File: src/rtl/octo_arb_pkg.sv
// Shared types and helpers for the octo_manager -> UART arbiter.
package octo_arb_pkg;

  typedef enum logic [1:0] {
    IDLE    = 2'd0,
    LOAD    = 2'd1,
    SEND    = 2'd2,
    RELEASE = 2'd3
  } arbState_t;

  localparam int FRAME_W_DEFAULT = 272;

  function automatic int clog2Of(input int value);
    int result;
    result = 0;
    for (int i = 0; i < 31; i++) begin
      if ((1 << i) < value) begin
        result = i + 1;
      end
    end
    return result;
  endfunction

endpackage

File: src/rtl/octo_uart_arbiter_if.sv
// Bus between the octo_manager bank, the arbiter and the serial transmitter.
// The slave view belongs to the arbiter; the master view drives its inputs.
interface octo_uart_arbiter_if
  import octo_arb_pkg::*;
#(
  parameter int NUM_OCTO = 2,
  parameter int FRAME_W  = FRAME_W_DEFAULT,
  parameter int ID_W     = 3
);

  logic [NUM_OCTO-1:0]         data_avl_in;
  logic [NUM_OCTO*FRAME_W-1:0] sensor_iterations_in;
  logic [NUM_OCTO-1:0]         reset_parser_out;
  logic                        data_avl_out;
  logic [FRAME_W-1:0]          sensor_iterations_out;
  logic [ID_W-1:0]             octo_id;
  logic                        reset_parser_in;
  logic                        busy;
  logic                        drop_timeout_err;

  modport slave (
    input  data_avl_in, sensor_iterations_in, reset_parser_in,
    output reset_parser_out, data_avl_out, sensor_iterations_out,
           octo_id, busy, drop_timeout_err
  );

  modport master (
    output data_avl_in, sensor_iterations_in, reset_parser_in,
    input  reset_parser_out, data_avl_out, sensor_iterations_out,
           octo_id, busy, drop_timeout_err
  );

endinterface

File: src/rtl/octo_uart_arbiter_rr_picker.sv
// Combinational round-robin priority encoder: returns the first requester
// found scanning upward from the pointer and wrapping around.
module rr_picker #(
  parameter int NUM_OCTO = 2,
  parameter int ID_W     = 3
) (
  input  logic [NUM_OCTO-1:0] i_req,
  input  logic [ID_W-1:0]     i_rrPtr,
  output logic                o_valid,
  output logic [ID_W-1:0]     o_idx
);

  // Walk the requesters in rotated order; the first hit wins and later hits are ignored
  always_comb begin
    o_valid = 1'b0;
    o_idx   = '0;
    for (int i = 0; i < NUM_OCTO; i++) begin
      for (int k = 0; k < NUM_OCTO; k++) begin
        if (!o_valid && (((int'(i_rrPtr) + i) % NUM_OCTO) == k) && i_req[k]) begin
          o_valid = 1'b1;
          o_idx   = ID_W'(k);
        end
      end
    end
  end

endmodule

File: src/rtl/octo_uart_arbiter.sv
// Round-robin arbiter sharing one serial transmitter among the octo_managers.
// Latches the winner's frame, exports its index and routes the transmitter's
// done strobe back to the granted requester only.
module octo_uart_arbiter
  import octo_arb_pkg::*;
#(
  parameter int NUM_OCTO     = 2,
  parameter int FRAME_W      = FRAME_W_DEFAULT,
  parameter int SYNC_STAGES  = 2,
  parameter int DROP_TIMEOUT = 255,
  parameter int ID_W         = 3
) (
  input logic                clk_12MHz,
  input logic                reset,
  octo_uart_arbiter_if.slave bus
);

  localparam int CNT_W = clog2Of(DROP_TIMEOUT + 1);

  logic [NUM_OCTO-1:0] r_sync [SYNC_STAGES];
  arbState_t           r_state;
  logic [ID_W-1:0]     r_rrPtr;
  logic [ID_W-1:0]     r_octoId;
  logic [FRAME_W-1:0]  r_frame;
  logic                r_dataAvl;
  logic [NUM_OCTO-1:0] r_resetParser;
  logic [CNT_W-1:0]    r_cnt;
  logic                r_err;

  logic [NUM_OCTO-1:0] w_avlS;
  logic                w_pickValid;
  logic [ID_W-1:0]     w_pickIdx;
  logic [FRAME_W-1:0]  w_pickFrame;
  logic [NUM_OCTO-1:0] w_gntOneHot;
  logic                w_avlGnt;
  logic [ID_W-1:0]     w_rrAdvance;

  arbState_t           w_stateNext;
  logic [ID_W-1:0]     w_rrPtrNext;
  logic [ID_W-1:0]     w_octoIdNext;
  logic [FRAME_W-1:0]  w_frameNext;
  logic                w_dataAvlNext;
  logic [NUM_OCTO-1:0] w_resetParserNext;
  logic [CNT_W-1:0]    w_cntNext;
  logic                w_errNext;

  assign w_avlS = r_sync[SYNC_STAGES-1];

  rr_picker #(
    .NUM_OCTO (NUM_OCTO),
    .ID_W     (ID_W)
  ) u_picker (
    .i_req   (w_avlS),
    .i_rrPtr (r_rrPtr),
    .o_valid (w_pickValid),
    .o_idx   (w_pickIdx)
  );

  // Bring each 96 MHz frame-ready level into this domain through a flop chain
  always_ff @(posedge clk_12MHz) begin
    if (reset) begin
      for (int s = 0; s < SYNC_STAGES; s++) begin
        r_sync[s] <= '0;
      end
    end else begin
      r_sync[0] <= bus.data_avl_in;
      for (int s = 1; s < SYNC_STAGES; s++) begin
        r_sync[s] <= r_sync[s-1];
      end
    end
  end

  // Select the candidate frame slice and decode the current grant to one-hot
  always_comb begin
    w_pickFrame = '0;
    w_gntOneHot = '0;
    for (int k = 0; k < NUM_OCTO; k++) begin
      if (w_pickIdx == ID_W'(k)) begin
        w_pickFrame = bus.sensor_iterations_in[k*FRAME_W +: FRAME_W];
      end
      w_gntOneHot[k] = (r_octoId == ID_W'(k));
    end
    w_avlGnt    = |(w_avlS & w_gntOneHot);
    w_rrAdvance = (r_octoId == ID_W'(NUM_OCTO - 1)) ? '0 : r_octoId + 1'b1;
  end

  // Next-state and next-output logic; every register holds unless its state says otherwise
  always_comb begin
    w_stateNext       = r_state;
    w_rrPtrNext       = r_rrPtr;
    w_octoIdNext      = r_octoId;
    w_frameNext       = r_frame;
    w_dataAvlNext     = r_dataAvl;
    w_resetParserNext = r_resetParser;
    w_cntNext         = r_cnt;
    w_errNext         = r_err;
    case (r_state)
      IDLE: begin
        if (w_pickValid) begin
          w_octoIdNext = w_pickIdx;
          w_frameNext  = w_pickFrame;
          w_stateNext  = LOAD;
        end
      end
      LOAD: begin
        w_dataAvlNext = 1'b1;
        w_stateNext   = SEND;
      end
      SEND: begin
        if (bus.reset_parser_in) begin
          w_dataAvlNext     = 1'b0;
          w_resetParserNext = w_gntOneHot;
          w_cntNext         = '0;
          w_stateNext       = RELEASE;
        end
      end
      RELEASE: begin
        if (!w_avlGnt) begin
          w_resetParserNext = '0;
          w_rrPtrNext       = w_rrAdvance;
          w_stateNext       = IDLE;
        end else if (r_cnt == CNT_W'(DROP_TIMEOUT - 1)) begin
          w_errNext         = 1'b1;
          w_resetParserNext = '0;
          w_rrPtrNext       = w_rrAdvance;
          w_stateNext       = IDLE;
        end else begin
          w_cntNext = r_cnt + 1'b1;
        end
      end
      default: begin
        w_stateNext = IDLE;
      end
    endcase
  end

  // State and output registers; reset abandons any transfer without acknowledging it
  always_ff @(posedge clk_12MHz) begin
    if (reset) begin
      r_state       <= IDLE;
      r_rrPtr       <= '0;
      r_octoId      <= '0;
      r_frame       <= '0;
      r_dataAvl     <= 1'b0;
      r_resetParser <= '0;
      r_cnt         <= '0;
      r_err         <= 1'b0;
    end else begin
      r_state       <= w_stateNext;
      r_rrPtr       <= w_rrPtrNext;
      r_octoId      <= w_octoIdNext;
      r_frame       <= w_frameNext;
      r_dataAvl     <= w_dataAvlNext;
      r_resetParser <= w_resetParserNext;
      r_cnt         <= w_cntNext;
      r_err         <= w_errNext;
    end
  end

  assign bus.data_avl_out          = r_dataAvl;
  assign bus.sensor_iterations_out = r_frame;
  assign bus.octo_id               = r_octoId;
  assign bus.reset_parser_out      = r_resetParser;
  assign bus.drop_timeout_err      = r_err;
  assign bus.busy                  = (r_state != IDLE);

endmodule

File: src/flat_wrapper.sv
// flat-port wrapper written by rule: the top's interface ports become plain ports
module octo_uart_arbiter_flat import octo_arb_pkg::*;
#(
  parameter int NUM_OCTO     = 2,
  parameter int FRAME_W      = FRAME_W_DEFAULT,
  parameter int SYNC_STAGES  = 2,
  parameter int DROP_TIMEOUT = 255,
  parameter int ID_W         = 3
)
  (clk_12MHz, reset, bus_data_avl_in, bus_sensor_iterations_in, bus_reset_parser_in, bus_reset_parser_out, bus_data_avl_out, bus_sensor_iterations_out, bus_octo_id, bus_busy, bus_drop_timeout_err);
  octo_uart_arbiter_if #(.NUM_OCTO(NUM_OCTO), .FRAME_W(FRAME_W), .ID_W(ID_W)) bus_i ();
  input logic clk_12MHz;
  input logic reset;
  input wire logic [$bits(bus_i.data_avl_in)-1:0] bus_data_avl_in;
  input wire logic [$bits(bus_i.sensor_iterations_in)-1:0] bus_sensor_iterations_in;
  input wire logic [$bits(bus_i.reset_parser_in)-1:0] bus_reset_parser_in;
  output wire logic [$bits(bus_i.reset_parser_out)-1:0] bus_reset_parser_out;
  output wire logic [$bits(bus_i.data_avl_out)-1:0] bus_data_avl_out;
  output wire logic [$bits(bus_i.sensor_iterations_out)-1:0] bus_sensor_iterations_out;
  output wire logic [$bits(bus_i.octo_id)-1:0] bus_octo_id;
  output wire logic [$bits(bus_i.busy)-1:0] bus_busy;
  output wire logic [$bits(bus_i.drop_timeout_err)-1:0] bus_drop_timeout_err;
  assign bus_i.data_avl_in = bus_data_avl_in;
  assign bus_i.sensor_iterations_in = bus_sensor_iterations_in;
  assign bus_i.reset_parser_in = bus_reset_parser_in;
  assign bus_reset_parser_out = bus_i.reset_parser_out;
  assign bus_data_avl_out = bus_i.data_avl_out;
  assign bus_sensor_iterations_out = bus_i.sensor_iterations_out;
  assign bus_octo_id = bus_i.octo_id;
  assign bus_busy = bus_i.busy;
  assign bus_drop_timeout_err = bus_i.drop_timeout_err;
  octo_uart_arbiter #(.NUM_OCTO(NUM_OCTO), .FRAME_W(FRAME_W), .SYNC_STAGES(SYNC_STAGES), .DROP_TIMEOUT(DROP_TIMEOUT), .ID_W(ID_W)) u_core (.clk_12MHz(clk_12MHz), .reset(reset), .bus(bus_i));
endmodule
File: config.mk
export PLATFORM = asap7
export DESIGN_NAME = octo_uart_arbiter_flat
export DESIGN_NICKNAME = d
export VERILOG_FILES = /design/src/rtl/octo_arb_pkg.sv /design/src/rtl/octo_uart_arbiter_if.sv /design/src/rtl/octo_uart_arbiter_rr_picker.sv /design/src/rtl/octo_uart_arbiter.sv /design/src/flat_wrapper.sv
export SDC_FILE = /design/constraint.sdc
export NUM_CORES = 1
export LEC_CHECK = 0
export BUFFER_PORTS_ARGS = -buffer_cell BUFx2_ASAP7_75t_R
export CAP_MARGIN = 20
export CORE_AREA = 3 3 25.7 25.9
export CORNER = TC
export DETAILED_ROUTE_END_ITERATION = 7
export DIE_AREA = 0 0 28.7 28.9
export GPL_TIMING_DRIVEN = 0
export PLACE_DENSITY = 0.78
export SLEW_MARGIN = 20
export SYNTH_ARGS = -nofsm -noshare
export SYNTH_HDL_FRONTEND = slang
export SYNTH_SLANG_ARGS = --single-unit
File: constraint.sdc
# times in ps, capacitances in fF
create_clock -name clk_12MHz -period 336 [get_ports clk_12MHz]
set_input_delay 16.8 -clock clk_12MHz [delete_from_list [all_inputs] [get_ports clk_12MHz]]
set_output_delay 16.8 -clock clk_12MHz [all_outputs]
set_load 1 [all_outputs]
==> results.py, run 1 <==
metrics = {
    "drt": {
        "drt_iter0_drc": 563,
        "vias": 23580,
        "postRouteAntennaNets": 0,
        "via_per_inst": 6.89,
        "wl_mm": 10.3,
        "wl_per_cell_um": 3.00,
        "drc": 0,
        "firstDrtPassIters": 4,
    },
    "synth": {
        "syn_inst": 1898,
        "synth.distinct_cells": 30,
        "synth_comb_area_leader": "simple AND/OR/NAND/NOR gates",
        "ys_ff_latch": 292,
        "avgSynthCellArea_um2": 0.116,
        "syn_area_um2": 221,
        "yosys.area_share.adder": 0,
        "synth_xor_area_frac": 0.000727,
        "ys_seq_area_frac": 0.386,
        "synth_compound_area_frac": 0.160,
        "synth_simple_gate_area_share": 0.340,
        "yosys_warnings": 1,
    },
    "worst_setup_path": {
        "crit_arrival_ps": 399,
        "required_ps": 413,
        "crit_path_end_kind": "flop",
        "cpMaxStageDelayCell": "DFFHQNx1",
        "critPathLaunchType": "flop",
        "slowest_delay_ps": 65,
        "critPathTopFamily": "buffers and inverters",
        "critical_path.max_fanout": 10,
        "crit_top_cell": "BUFx3",
        "path_cells": "INVx1 -> AO21x1 -> BUFx3 -> BUFx6f -> BUFx3 -> AND2x2 -> OR3x1 -> BUFx2 -> OA211x2",
        "crit_buf_inv": 5,
        "worstSetupPathType": "reg2reg",
    },
    "sta": {
        "final-max-slew-violation-count": 0,
        "clock.fmax_ghz": 3.10,
        "tightest_slew_ps": 64.9,
        "finClkSkew_ps": 7.56,
        "finalHoldViolations": 0,
        "worst_slack_ps": 13.5,
        "period_minus_slack_ps": 322,
        "fin_crit_sh": 0.960,
        "relSlewSlack": 0.797,
        "fin_setup_tns_ps": 0,
        "setup_viol_count_final": 0,
        "rsz0062_at_grt": "false",
    },
    "clock_network": {
        "cts-resized-gates": 0,
        "clk_pin_slew_ps": 18,
        "cts_max_level": 1,
        "post-cts-setup-buffers": 0,
        "cts_root_buf": "BUFx8",
        "clock_sinks": 292,
        "cts-buffers-inserted": 17,
        "clockBufferDepth": 3,
        "clock_latency_ps": 86,
        "cts_tree": "built",
        "hold_buffers": 491,
    },
    "place": {
        "dp_hpwl_mm": 8.36,
        "io_buffer_count": 826,
        "place_area_um2": 286,
        "pre_cts_ws_ps": 36.2,
        "routabilityCongestion": 0.651,
    },
    "power_and_ir_drop": {
        "power_frac_clock": 0.282,
        "p_per_area_nw_per_um2": 8420,
        "leakage_nw": 335,
        "p_switching_mw": 0.745,
        "switching_share": 0.269,
        "seq_power_share": 0.428,
        "power_mw": 2.77,
        "peakVddDrop_mv": 4.73,
        "pwr-share-comb": 0.290,
        "p_int_mw": 2.03,
    },
    "die": {
        "chipHeight_um": 28.9,
        "fp.dieArea_um2": 829,
        "core_um2": 507,
        "die_x_um": 28.7,
        "initial_core_util": 0.435,
        "num_rows": 83,
        "ios": 829,
    },
    "job": {
        "drv_cap": 0,
    },
    "layout": {
        "drive_gt1_frac": 0.722,
        "area_growth_pct": 49.3,
        "final_cell_area_um2": 329,
        "nets": 3798,
        "n_antenna_cell": 0,
    },
    "min_path": {
        "hold_class": "in2reg",
    },
    "global_route": {
        "grt.overflow.total": 0,
        "grt_pass1_vias": 22286,
        "grt_usage": 0.140,
        "grt_max_degree": 26,
        "grt_pass1_wl_mm": 14.1,
    },
    "status": {
        "outcome": "complete, no violations",
    },
}
layer usage:
metal | track usage | vias to the layer above | routed length, um
M1 | - | 8840 | -
M2 | 0.244 | 11737 | 2860
M3 | 0.240 | 2345 | 3970
M4 | 0.112 | 650 | 2070
M5 | 0.106 | 4 | 1360
M6 | 0 | 4 | 0
M7 | 0.000743 | - | 10
registers in the layout, summed over array words and instances, names as in the netlist:
register / count
u_core.r_cnt: 8
u_core.r_rrPtr: 1
u_core.bus.reset_parser_out: 2
u_core.bus.drop_timeout_err: 1
u_core.bus.data_avl_out: 1
u_core.bus.sensor_iterations_out: 272
u_core.bus.octo_id: 1
u_core.r_sync: 4
u_core.r_state: 2
cell families after synthesis:
kind of cell,after synthesis
other,1
XOR/XNOR,1
AO/OA/AOI/OAI,304
AND/OR/NAND/NOR,854
flip-flops,292
buffers and inverters,446
stage by stage:
stage | hold WS, ps | utilization | cells
global route | 0.0811 | 0.649 | 3424
detailed placement | 40.3 | 0.563 | 2891
CTS | 0.00156 | 0.647 | 3410
floorplan | 22.8 | - | 1899
global placement | 40.0 | 0.563 | 2891
finish | 2.71 | 0.649 | 3424
power by group through the flow:
stage | combinational, mW | sequential [mW] | clock (mW)
after floorplan | 0.405 | 1.22 | 0
after global placement | 0.684 | 1.22 | 0
after detailed placement | 0.690 | 1.22 | 0
after CTS | 0.796 | 1.19 | 0.780
after global routing | 0.838 | 1.19 | 0.809
final | 0.804 | 1.19 | 0.782
cells in the final DEF, fill, tap and decap left out, drive strengths merged, types with 3 or more instances in the layout:
cell    instances
BUF          1509
AND2          548
INV           296
DFFHQN        292
OR3           279
OA211         274
AO21           12
AOI21          10
NOR2           10
AND3            4
AND4            3
OA21            3
AO32            3
NAND2           3
cells in the mapped netlist, drive strengths merged:
master | n | area [um^2]
AND2 | 548 | 47.9
DFFHQN | 292 | 85.1
INV | 290 | 12.7
OR3 | 279 | 24.4
OA211 | 274 | 32.0
BUF | 156 | 12.3
AO21 | 12 | 1.08
AOI21 | 10 | 1.17
NOR2 | 10 | 0.875
AND3 | 4 | 0.350
AND4 | 3 | 0.350
AO32 | 3 | 0.350
NAND2 | 3 | 0.321
OA21 | 3 | 0.306
OR2 | 2 | 0.175
OR4 | 2 | 0.204
AND5 | 1 | 0.117
AO22 | 1 | 0.146
AOI211 | 1 | 0.175
NAND3 | 1 | 0.160
OR5 | 1 | 0.117
TIELO | 1 | 0.0437
XNOR2 | 1 | 0.160
area by class of cell:
class	instances	area [um^2]
sequential	292	85.1
fill	2299	178
timing repair buffer	1331	97.0
clock buffer	22	6.24
inverter	290	12.7
tap	166	4.84
buffer	156	12.3
clock inverter	6	0.583
tie	2	0.0875
multi-input combinational	1159	110
worst min-delay path: cells and delay by family:
| family | cells | cell delay (ps) |
|---|---|---|
| simple gates | 2 | 34 |
| compound gates | 1 | 24 |
| buf+inv | 1 | 13 |
final timing paths:
path / startpoint / end / slack, ps / cells past startpoint
setup / recovery: u_core.r_sync[0][2] / u_core.bus.sensor_iterations_out[203] / 14 / 9
hold / removal: bus_sensor_iterations_in[97] / u_core.bus.sensor_iterations_out[97] / 3 / 4
setup reg to reg: u_core.r_sync[0][2] / u_core.bus.sensor_iterations_out[203] / 14 / 9
hold reg to reg: u_core.r_sync[0][1] / u_core.r_sync[0][3] / 49 / 1
(Power assumes the default switching activity.)
==> run 2, diff against run 1 <==
--- a/config.mk
+++ b/config.mk
@@ -12,7 +12,7 @@
 export DETAILED_ROUTE_END_ITERATION = 7
 export DIE_AREA = 0 0 28.7 28.9
 export GPL_TIMING_DRIVEN = 0
-export PLACE_DENSITY = 0.78
+export PLACE_DENSITY = 0.75
 export SLEW_MARGIN = 20
 export SYNTH_ARGS = -nofsm -noshare
 export SYNTH_HDL_FRONTEND = slang
==> results.py, run 2 (synthesis results as in run 1) <==
metrics = {
    "status": {
        "outcome": "complete, no violations",
    },
    "global_route": {
        "grt_usage": 0.140,
        "grt_max_degree": 26,
        "grt.overflow.total": 0,
        "grt_pass1_wl_mm": 14.0,
        "grt_pass1_vias": 22306,
    },
    "place": {
        "place_area_um2": 286,
        "io_buffer_count": 826,
        "dp_hpwl_mm": 8.43,
        "routabilityCongestion": 0.646,
    },
    "sta": {
        "fin_crit_sh": 0.951,
        "setup_viol_count_final": 0,
        "fin_hold_ws_ps": 3.94,
        "rsz0062_at_grt": "false",
        "tightest_slew_ps": 62.8,
        "finClkSkew_ps": 10.7,
        "finalHoldViolations": 0,
        "final-max-slew-violation-count": 0,
        "relSlewSlack": 0.804,
        "period_minus_slack_ps": 319,
        "fin_setup_tns_ps": 0,
        "clock.fmax_ghz": 3.13,
    },
    "clock_network": {
        "clock_latency_ps": 90,
        "hold_buffers": 545,
        "clockBufferDepth": 3,
        "post-cts-setup-buffers": 0,
        "cts-buffers-inserted": 17,
        "cts_tree": "built",
        "cts_root_buf": "BUFx8",
        "cts-resized-gates": 0,
        "clk_pin_slew_ps": 18,
        "cts_max_level": 1,
        "clock_sinks": 292,
    },
    "worst_setup_path": {
        "crit_path_end_kind": "flop",
        "crit_buf_inv": 4,
        "path_cells": "INVx1 -> AOI21x1 -> BUFx2 -> BUFx2 -> AND2x2 -> OR3x1 -> BUFx2 -> OA211x2",
        "crit_top_cell": "BUFx2",
        "required_ps": 414,
        "cpMaxStageDelayCell": "DFFHQNx1",
        "critPathTopFamily": "buffers and inverters",
        "worstSetupPathType": "reg2reg",
        "critical_path.max_fanout": 10,
        "crit_arrival_ps": 397,
        "slowest_delay_ps": 64,
        "critPathLaunchType": "flop",
    },
    "drt": {
        "m4WireLength_mm": 2.09,
        "dr_wl_m3_mm": 3.99,
        "wl_mm": 10.2,
        "postRouteAntennaNets": 0,
        "vias": 23348,
        "via_per_inst": 6.72,
        "drt_iter0_drc": 553,
        "firstDrtPassIters": 4,
        "wl_per_cell_um": 2.95,
        "wl_m2_mm": 2.82,
        "drc": 0,
    },
    "layout": {
        "final_common_cell": "BUFx2",
        "n_antenna_cell": 0,
        "n_fill_cell": 2445,
        "fin_util": 0.657,
        "area_growth_pct": 51.1,
        "final_cell_area_um2": 333,
        "largest_reg_flops": 272,
        "nets": 3845,
        "final_cell_mix": "BUFx2 (1,498), AND2x2 (548), DFFHQNx1 (292)",
        "drive_gt1_frac": 0.726,
    },
    "power_and_ir_drop": {
        "p_per_area_nw_per_um2": 8430,
        "leakage_nw": 340,
        "peakVddDrop_mv": 5.18,
        "power_mw": 2.81,
    },
    "die": {
        "chipHeight_um": 28.9,
        "initial_core_util": 0.435,
        "num_rows": 83,
        "fp.dieArea_um2": 829,
        "ios": 829,
        "core_um2": 507,
        "die_x_um": 28.7,
    },
    "job": {
        "drv_cap": 0,
    },
    "min_path": {
        "hold_class": "in2reg",
    },
}
-- run 2: cell types whose count changed in the layout (fill, tap and decap cells not counted) --
cell,delta
INVx5,+1
BUFx2,+45
BUFx10,+2
INVx8,-1
INVx6,+1
BUFx4f,+1
-- run 2: per-stage QoR --
step                      setup slack, ps  instances
after floorplan                      66.3       1899
after global placement               38.0       2891
after detailed placement             38.2       2891
after CTS                            12.2       3466
after global routing                 2.63       3473
final                                16.6       3473
-- run 2: final cells by class --
| cell class | count | area [um^2] | area share |
|---|---|---|---|
| timing repair buffer | 1378 | 100 | 0.302 |
| inverter | 290 | 12.7 | 0.0382 |
| buffer | 156 | 12.3 | 0.0368 |
| clock inverter | 7 | 0.656 | 0.00197 |
| clock buffer | 23 | 6.62 | 0.0199 |
| tie | 2 | 0.0875 | 0.000263 |
| tap | 166 | 4.84 | 0.0145 |
| multi-input combinational | 1159 | 110 | 0.331 |
| sequential | 292 | 85.1 | 0.256 |
-- run 2: path summary, 6_finish.rpt --
check / startpoint / end / slack [ps] / cells after the start
worst max-delay path: u_core.r_sync[0][2] / u_core.bus.sensor_iterations_out[25] / 17 / 8
worst min-delay path: bus_sensor_iterations_in[356] / u_core.bus.sensor_iterations_out[84] / 4 / 4
worst max register to register: u_core.r_sync[0][2] / u_core.bus.sensor_iterations_out[25] / 17 / 8
worst min register to register: u_core.r_sync[0][0] / u_core.r_sync[0][2] / 44 / 1
-- run 2: routing by layer --
metal  share of wire  global-route usage  up-vias
M4              0.20               0.121      583
M2              0.27               0.235    11681
M3              0.39               0.243     2142
M5              0.13               0.106        4
M1                 -                   -     8936
M7           0.00029                   0        -
M6                 0                   0        2
-- run 2: where the power goes --
group | internal [mW] | total, mW | switching, mW
registers | 1.16 | 1.19 | 0.0254
clock network | 0.430 | 0.812 | 0.382
logic | 0.470 | 0.811 | 0.340
-- run 2: worst reg2reg max path, stage delays in order (launching register included) --
cell      delay, ps
DFFHQNx1         64
INVx1            21
AOI21x1          18
BUFx2            43
BUFx2            47
AND2x2           33
OR3x1            28
BUFx2            19
OA211x2          34
